<file path="config.mk">
export PLATFORM = ihp-sg13g2
export DESIGN_NAME = pe_dmem_dma
export DESIGN_NICKNAME = d
export VERILOG_FILES = /design/src/rtl/pe_dmem_dma.sv
export SDC_FILE = /design/constraint.sdc
export NUM_CORES = 1
export LEC_CHECK = 0
export BUFFER_PORTS_ARGS = -buffer_cell sg13g2_buf_1
export CORE_ASPECT_RATIO = 0.5
export CORE_MARGIN = 20
export CORE_UTILIZATION = 35
export DETAILED_ROUTE_END_ITERATION = 10
export PLACE_DENSITY_LB_ADDON = 0.05
export SETUP_SLACK_MARGIN = 0.4
export SYNTH_ARGS = -nofsm -noshare
export SYNTH_HDL_FRONTEND = slang
export SYNTH_SLANG_ARGS = --single-unit
</file>
<file path="constraint.sdc">
create_clock -name iClk -period 2.5 [get_ports iClk]
set_input_delay 0.25 -clock iClk [delete_from_list [all_inputs] [get_ports iClk]]
set_output_delay 0.25 -clock iClk [all_outputs]
set_load 0.02 [all_outputs]
</file>
<file path="src/rtl/pe_dmem_dma.sv">
// Block-transfer sequencer for DMEM port A: moves a counted run of words between a
// valid/ready stream and consecutive memory addresses, one command at a time.
module pe_dmem_dma #(
  parameter int DATA_WIDTH = 32,
  parameter int ADDR_WIDTH = 12,
  parameter int LEN_WIDTH  = 9
) (
  input  logic                  iClk,
  input  logic                  iReset,
  input  logic                  iCmd_Valid,
  output logic                  oCmd_Ready,
  input  logic                  iCmd_Write,
  input  logic [ADDR_WIDTH-1:0] iCmd_Address,
  input  logic [LEN_WIDTH-1:0]  iCmd_Length,
  input  logic                  iWr_Valid,
  output logic                  oWr_Ready,
  input  logic [DATA_WIDTH-1:0] iWr_Data,
  output logic                  oRd_Valid,
  input  logic                  iRd_Ready,
  output logic [DATA_WIDTH-1:0] oRd_Data,
  output logic                  oBus_Valid,
  output logic                  oBus_Write_Enable,
  output logic [ADDR_WIDTH-1:0] oBus_Address,
  output logic [DATA_WIDTH-1:0] oBus_Write_Data,
  input  logic [DATA_WIDTH-1:0] iBus_Read_Data,
  output logic                  oBusy,
  output logic                  oDone
);

  localparam int RD_DEPTH = 3;

  typedef enum logic [1:0] {S_IDLE, S_WRITE, S_READ, S_DONE} state_t;

  state_t                state_q, state_d;
  logic [ADDR_WIDTH-1:0] addr_q, addr_d;
  logic [LEN_WIDTH-1:0]  rem_q, rem_d;
  logic [LEN_WIDTH-1:0]  issue_cnt_q, issue_cnt_d;
  logic                  inflight_q, inflight_d;
  logic [1:0]            occ_q, occ_d;
  logic [1:0]            rd_ptr_q, rd_ptr_d;
  logic [1:0]            wr_ptr_q, wr_ptr_d;
  logic [DATA_WIDTH-1:0] fifo_q [RD_DEPTH];
  logic [DATA_WIDTH-1:0] fifo_d [RD_DEPTH];

  logic cmd_rdy, wr_rdy, bus_vld, bus_we, done, rd_vld, pop, issue;

  function automatic logic [1:0] ptr_inc(input logic [1:0] p);
    return (p == 2'd2) ? 2'd0 : p + 2'd1;
  endfunction

  always_comb begin
    state_d     = state_q;
    addr_d      = addr_q;
    rem_d       = rem_q;
    issue_cnt_d = issue_cnt_q;
    inflight_d  = 1'b0;
    occ_d       = occ_q;
    rd_ptr_d    = rd_ptr_q;
    wr_ptr_d    = wr_ptr_q;
    fifo_d      = fifo_q;
    cmd_rdy     = 1'b0;
    wr_rdy      = 1'b0;
    bus_vld     = 1'b0;
    bus_we      = 1'b0;
    done        = 1'b0;
    issue       = 1'b0;
    rd_vld      = (occ_q != 2'd0);
    pop         = rd_vld & iRd_Ready;

    // Read data returns one cycle after its request; the issue rule keeps room for it.
    if (inflight_q) begin
      fifo_d[wr_ptr_q] = iBus_Read_Data;
      wr_ptr_d         = ptr_inc(wr_ptr_q);
    end
    if (pop) begin
      rd_ptr_d = ptr_inc(rd_ptr_q);
    end
    occ_d = occ_q + {1'b0, inflight_q} - {1'b0, pop};

    case (state_q)
      S_IDLE: begin
        cmd_rdy = ~iReset;
        if (iCmd_Valid && cmd_rdy) begin
          addr_d      = iCmd_Address & ~ADDR_WIDTH'(3);
          rem_d       = iCmd_Length;
          issue_cnt_d = iCmd_Length;
          if (iCmd_Length == '0) begin
            state_d = S_DONE;
          end else begin
            state_d = iCmd_Write ? S_WRITE : S_READ;
          end
        end
      end
      S_WRITE: begin
        wr_rdy = 1'b1;
        if (iWr_Valid) begin
          bus_vld = 1'b1;
          bus_we  = 1'b1;
          addr_d  = addr_q + ADDR_WIDTH'(4);
          rem_d   = rem_q - LEN_WIDTH'(1);
          if (rem_q == LEN_WIDTH'(1)) begin
            state_d = S_DONE;
          end
        end
      end
      S_READ: begin
        issue = (issue_cnt_q != '0) &&
                (({1'b0, occ_q} + {2'b00, inflight_q}) < 3'd3);
        if (issue) begin
          bus_vld     = 1'b1;
          addr_d      = addr_q + ADDR_WIDTH'(4);
          issue_cnt_d = issue_cnt_q - LEN_WIDTH'(1);
          inflight_d  = 1'b1;
        end
        if (pop) begin
          rem_d = rem_q - LEN_WIDTH'(1);
          if (rem_q == LEN_WIDTH'(1)) begin
            state_d = S_DONE;
          end
        end
      end
      S_DONE: begin
        done    = 1'b1;
        state_d = S_IDLE;
      end
      default: state_d = S_IDLE;
    endcase
  end

  always_ff @(posedge iClk) begin
    if (iReset) begin
      state_q     <= S_IDLE;
      addr_q      <= '0;
      rem_q       <= '0;
      issue_cnt_q <= '0;
      inflight_q  <= 1'b0;
      occ_q       <= 2'd0;
      rd_ptr_q    <= 2'd0;
      wr_ptr_q    <= 2'd0;
      fifo_q      <= '{default: '0};
    end else begin
      state_q     <= state_d;
      addr_q      <= addr_d;
      rem_q       <= rem_d;
      issue_cnt_q <= issue_cnt_d;
      inflight_q  <= inflight_d;
      occ_q       <= occ_d;
      rd_ptr_q    <= rd_ptr_d;
      wr_ptr_q    <= wr_ptr_d;
      fifo_q      <= fifo_d;
    end
  end

  assign oCmd_Ready        = cmd_rdy;
  assign oWr_Ready         = wr_rdy;
  assign oRd_Valid         = rd_vld;
  assign oRd_Data          = fifo_q[rd_ptr_q];
  assign oBus_Valid        = bus_vld;
  assign oBus_Write_Enable = bus_we;
  assign oBus_Address      = addr_q;
  assign oBus_Write_Data   = iWr_Data;
  assign oBusy             = (state_q != S_IDLE);
  assign oDone             = done;

endmodule

</file>
* Word-level counts from Yosys, hierarchy flattened
Index checks and enable logic that the tools add are counted.
Operators by class: $add $sub $neg 8, magnitude comparators 4, equality and inequality tests 10, mux-type cells 32, bitwise logic cells 5, reductions and logical operators 15
Operator list (number):
- $bwmux 96 | 1
- $mux 32 | 3
- $bmux 32 s2 | 1
- $demux 32 s2 | 1
- $mux 12 | 3
- $mux 9 | 4
- $pmux 12 s3 | 1
- $pmux 9 s3 | 1
- $pmux 9 s2 | 1
- $sub 9x1->9 const B | 2
- $mux 2 | 8
- $add 12x3->12 const B | 1
- $eq 9x1->1 const B | 1
- $logic_not 9->1 | 1
- $reduce_bool 9->1 | 1
- $eq 2x2->1 const B | 4
- $ne 2x2->1 const B | 4
- $pmux 2 s4 | 1
- $reduce_and 4->1 | 2
- $ge 3x3->1 const B | 2
- $mux 1 | 6
- $not 2->3 | 2
- $reduce_and 3->1 | 2
- $reduce_bool 2->1 | 3
- 14 further kinds | 18
Word-level totals: register bits after elaboration 135, bits of input ports 91, output and inout port bits 83, word-level logic and storage cells 85

* Depth between registers and ports, before layout
depth in word-level cells 6, mapped depth 8, gate-level depth less buffers 5

* Least setup slack after synthesis
Ideal clock, no wire load.
kind in2reg, from in iReset, to reg addr_q[2] (netlist: oBus_Address[2]), library setup time 0.138 ns, data arrival time 0.992 ns, required time 2.362 ns, setup slack 1.370 ns, stages 7, path buffers 2, cell sequence buf_8 -> nand2b_1 -> o21ai_1 -> and3_1 -> buf_8 -> o21ai_1 -> a221oi_1
On the way: longest elaborated chain between the ends 4
Ends and longest elaborated chain:
- start, declared | RTL line 9 | input logic iReset,
- $not 1->1 | RTL line 82 | cmd_rdy = ~iReset;
- $logic_and 1x1->1 | RTL line 83 | if (iCmd_Valid && cmd_rdy) begin
- $ne 2x2->1 (no line)
- $reduce_and 4->1 (no line)
- end signal, assigned | RTL line 143 | addr_q <= addr_d;
- end, declared | RTL line 35 | logic [ADDR_WIDTH-1:0] addr_q, addr_d;
Several ways; a longest one is shown, not always the timed one. A chain may end at the register's enable or synchronous reset.

* Worst setup path in the final report
from reg rd_ptr_q[0], to out oRd_Data[3]
On the way: longest elaborated chain between the ends 4
Ends and longest elaborated chain:
- start, declared | RTL line 40 | logic [1:0] rd_ptr_q, rd_ptr_d;
- start signal, assigned | RTL line 148 | rd_ptr_q <= rd_ptr_d;
- $not 2->3 (not written as such) | RTL line 157 | assign oRd_Data = fifo_q[rd_ptr_q];
- $bmux 32 s2 | RTL line 157
- $mux 32 (not written as such) (2 in series) | RTL line 157
- end, declared | RTL line 20 | output logic [DATA_WIDTH-1:0] oRd_Data,
No other way between the ends. The select of a mux whose other input is x is not followed.

==> reports/qor.csv <==
stage,metric,value,unit
status,status,"finished, violations left",
status,failing checks,max-fanout violations,
die,die width,316,um
cells_and_area,share of layout cells above drive strength 1,4.88,%
die,row cnt,35,
die,Initial Util,36.6,%
global_routing,gr usage total,7.12,%
drt,Residual DRC,0,
synthesis,yosys warns,1,
die,die area,0.0564,mm^2
cells_and_area,"leading cell types in the layout, fill and taps excluded","243 x nand2_1, 187 x buf_1, 178 x a21oi_1, 133 x dfrbpq_1, 133 x tiehi",
drt,Metal2 wire length,16.1,mm
timing,RSZ-0062 raised after global routing,no,
clocking,clk buf depth,3,
place,GP Congestion,0.473,
clocking,Clock Pin Slew Worst Setup and Hold Paths,30,ps
synthesis,"Avg Cell Area, Syn",14.2,um^2
timing,clk_skew,8.77,ps
global_routing,vias in the first global route,7021,
critical_path,Worst EP arrival,1640,ps
cells_and_area,Final Non-Filler Cells,1210,
critical_path,slowest CP cell,buf_1,
critical_path,CP max stage delay,220,ps
die,core area,0.0365,mm^2
cells_and_area,FF+latch area,0.00652,mm^2
clocking,clock latency on the worst-skew pair,370,ps
synthesis,sequential area share after synthesis,48.7,%
place,Place WS,817,ps
critical_path,Critical Path RT,2250,ps
cells_and_area,"commonest non-fill, non-tap cell in the layout",nand2_1,
clocking,root buffer cell,buf_8,
timing,final hold slack,83.7,ps
critical_path,"most used cell, CP",buf_1,
timing,# setup viols final,0,
critical_path,Max Fanout on Critical Path,8,
flow_run,max-cap violations,0,
global_routing,GR Overflow Total,0,
timing,setup slack after layout,611,ps
timing,Final Hold Vio Count,0,
drt,ANT nets after route,0,
die,die height,178,um
clocking,postcts setup bufs,0,
cells_and_area,area added between synthesis and finish,22.2,%
drt,WL Metal3,13.1,mm
die,Well Taps,0,
drt,total number of vias,6661,
timing,Sum Neg Setup Slack,0,ps
timing,fin. max-slew vios,0,
clocking,total CTS buffers,49,
synthesis,Synth Instances,942,
cells_and_area,fillers,2290,
synthesis,Mapped Area,0.0134,mm^2
global_routing,largest net degree at the start of global routing,17,
drt,router iterations before antenna repair,4,
timing,Final min period,1890,ps
cells_and_area,number of diodes,0,
critical_path,worst path buffer plus inverter count,5,
timing,max frequency,529,MHz
pwr,Peak VDD IR,7.71,mV
critical_path,crit-path cells,"buf_1, inv_2, buf_1, buf_1, a21oi_1, o21ai_1, buf_1",
synthesis,Yosys cell types,34,
drt,top sig layer,Metal5,
clocking,CTS sink count,133,
clocking,hold buffer count at CTS,0,
synthesis,Main synth FF type,dfrbpq_1,
timing,Relative slew margins,82.3,%
critical_path,Setup crit end kind,output port,
critical_path,Worst path top cell family by delay,buffers and inverters,
place,final HPWL from detailed placement,22.6,mm
clocking,CTS H-tree lvls,5,
pwr,P per Cell Area,457,mW/mm^2
drt,DR iter-0 viols,226,
timing,max-fanout violation count,1,
timing,period utilization,75.6,%
drt,Routed WL per cell,24.6,um
critical_path,critical path class,reg2out,
place,Placed Instances,1156,
cells_and_area,Nets,1298,
drt,total routed wirelength,29.8,mm
synthesis,number of synthesized register bits,133,
global_routing,first-pass GRT wire length,47.4,mm
place,IO buf count,105,
cells_and_area,multi-input logic area,0.00585,mm^2
drt,Vias/cell,5.50,
critical_path,Worst Setup Start Kind,register,
clocking,CTS tree,built,
clocking,PostCTS Resize Cnt,0,
pwr,Pleak,1320,nW
timing,worst-margin pin slew,443,ps
global_routing,initial antenna violation count,0,
drt,wire length on Metal4,597,um
hold_path,worst hold path type,in2reg,
die,Top Ports,174,
## report_power, final
part | internal, mW | switching [mW]
Combinational | 0.500 | 0.926
Sequential | 3.20 | 0.135
Clock | 1.90 | 0.810
Total | 5.60 | 1.87
## worst paths after layout
path,start,to,slack [ps],cells after the start
setup reg to reg,inflight_q,fifo_q[71],930,6
hold reg to reg,fifo_q[16],fifo_q[16],290,2
hold / removal,iBus_Read_Data[19],fifo_q[19],80,3
setup / recovery,rd_ptr_q[0],oRd_Data[3],610,7
## kinds of logic (layout without fill, tap and decap cells)
family | Yosys count | count (layout) | share of synthesized area [%]
buffers and inverters | 126 | 261 | 7.50
multiplexers | 1 | 1 | 0.136
XOR/XNOR | 2 | 2 | 0.217
flip-flops | 133 | 133 | 48.7
AND/OR/NAND/NOR | 406 | 406 | 24.4
other | 2 | 135 | 0.109
AO/OA/AOI/OAI | 272 | 272 | 19.0
## state kept, by name (all words and copies together) (netlist names)
name / flops
fifo_q: 96
oBus_Address: 10
issue_cnt_q: 9
rem_q: 9
occ_q: 2
rd_ptr_q: 2
state_q: 2
wr_ptr_q: 2
inflight_q: 1
## metrics by stage
step / util [%] / instance area [um^2] / power (mW)
floorplan: - / 14300 / 4.46
global placement: 40.6 / 14800 / 4.77
detailed placement: 40.6 / 14800 / 4.78
CTS: 44.8 / 16300 / 7.52
global route: 44.8 / 16300 / 7.83
finish: 44.8 / 16300 / 7.47
## Yosys cell counts (2+ instances only)
library cell	n	area, um^2
buf_1	83	602
or2_1	5	45.4
a22oi_1	9	97.6
inv_1	18	98.0
nand3_1	12	109
nor2b_1	14	127
nand4_1	4	43.5
nor2_1	26	189
nor3_2	2	32.7
a221oi_1	3	43.5
buf_8	3	70.8
and3_1	3	38.1
a21oi_1	178	1610
nor3_1	19	172
o21ai_1	72	653
dfrbpq_1	133	6520
nand3b_1	2	25.4
a21o_1	9	114
nand2b_1	24	218
nand2_1	243	1760
nor4_1	6	65.3
buf_2	16	145
and2_1	42	381
buf_4	6	87.1
## tightest hold or removal path: cells and delay by family
family                 cells  cell delay (ps)
AO/OA/AOI/OAI              1               50
AND/OR/NAND/NOR            1               40
buffers and inverters      1               70
## layout make-up
type	instances	share of cell area, %
tie	135	5.99
timing repair buffer	189	8.41
sequential	133	39.9
inverter	18	0.610
clock inverter	5	0.166
clock buffer	49	9.20
multi-input combinational	681	35.8
## per-layer routing
layer   track usage [%]  vias to the layer above
Metal1                -                     3606
Metal2             17.2                     2962
Metal3             11.6                       91
Metal4            0.285                        2
Metal5                0                        -
Power figures use the tool's default switching activity.
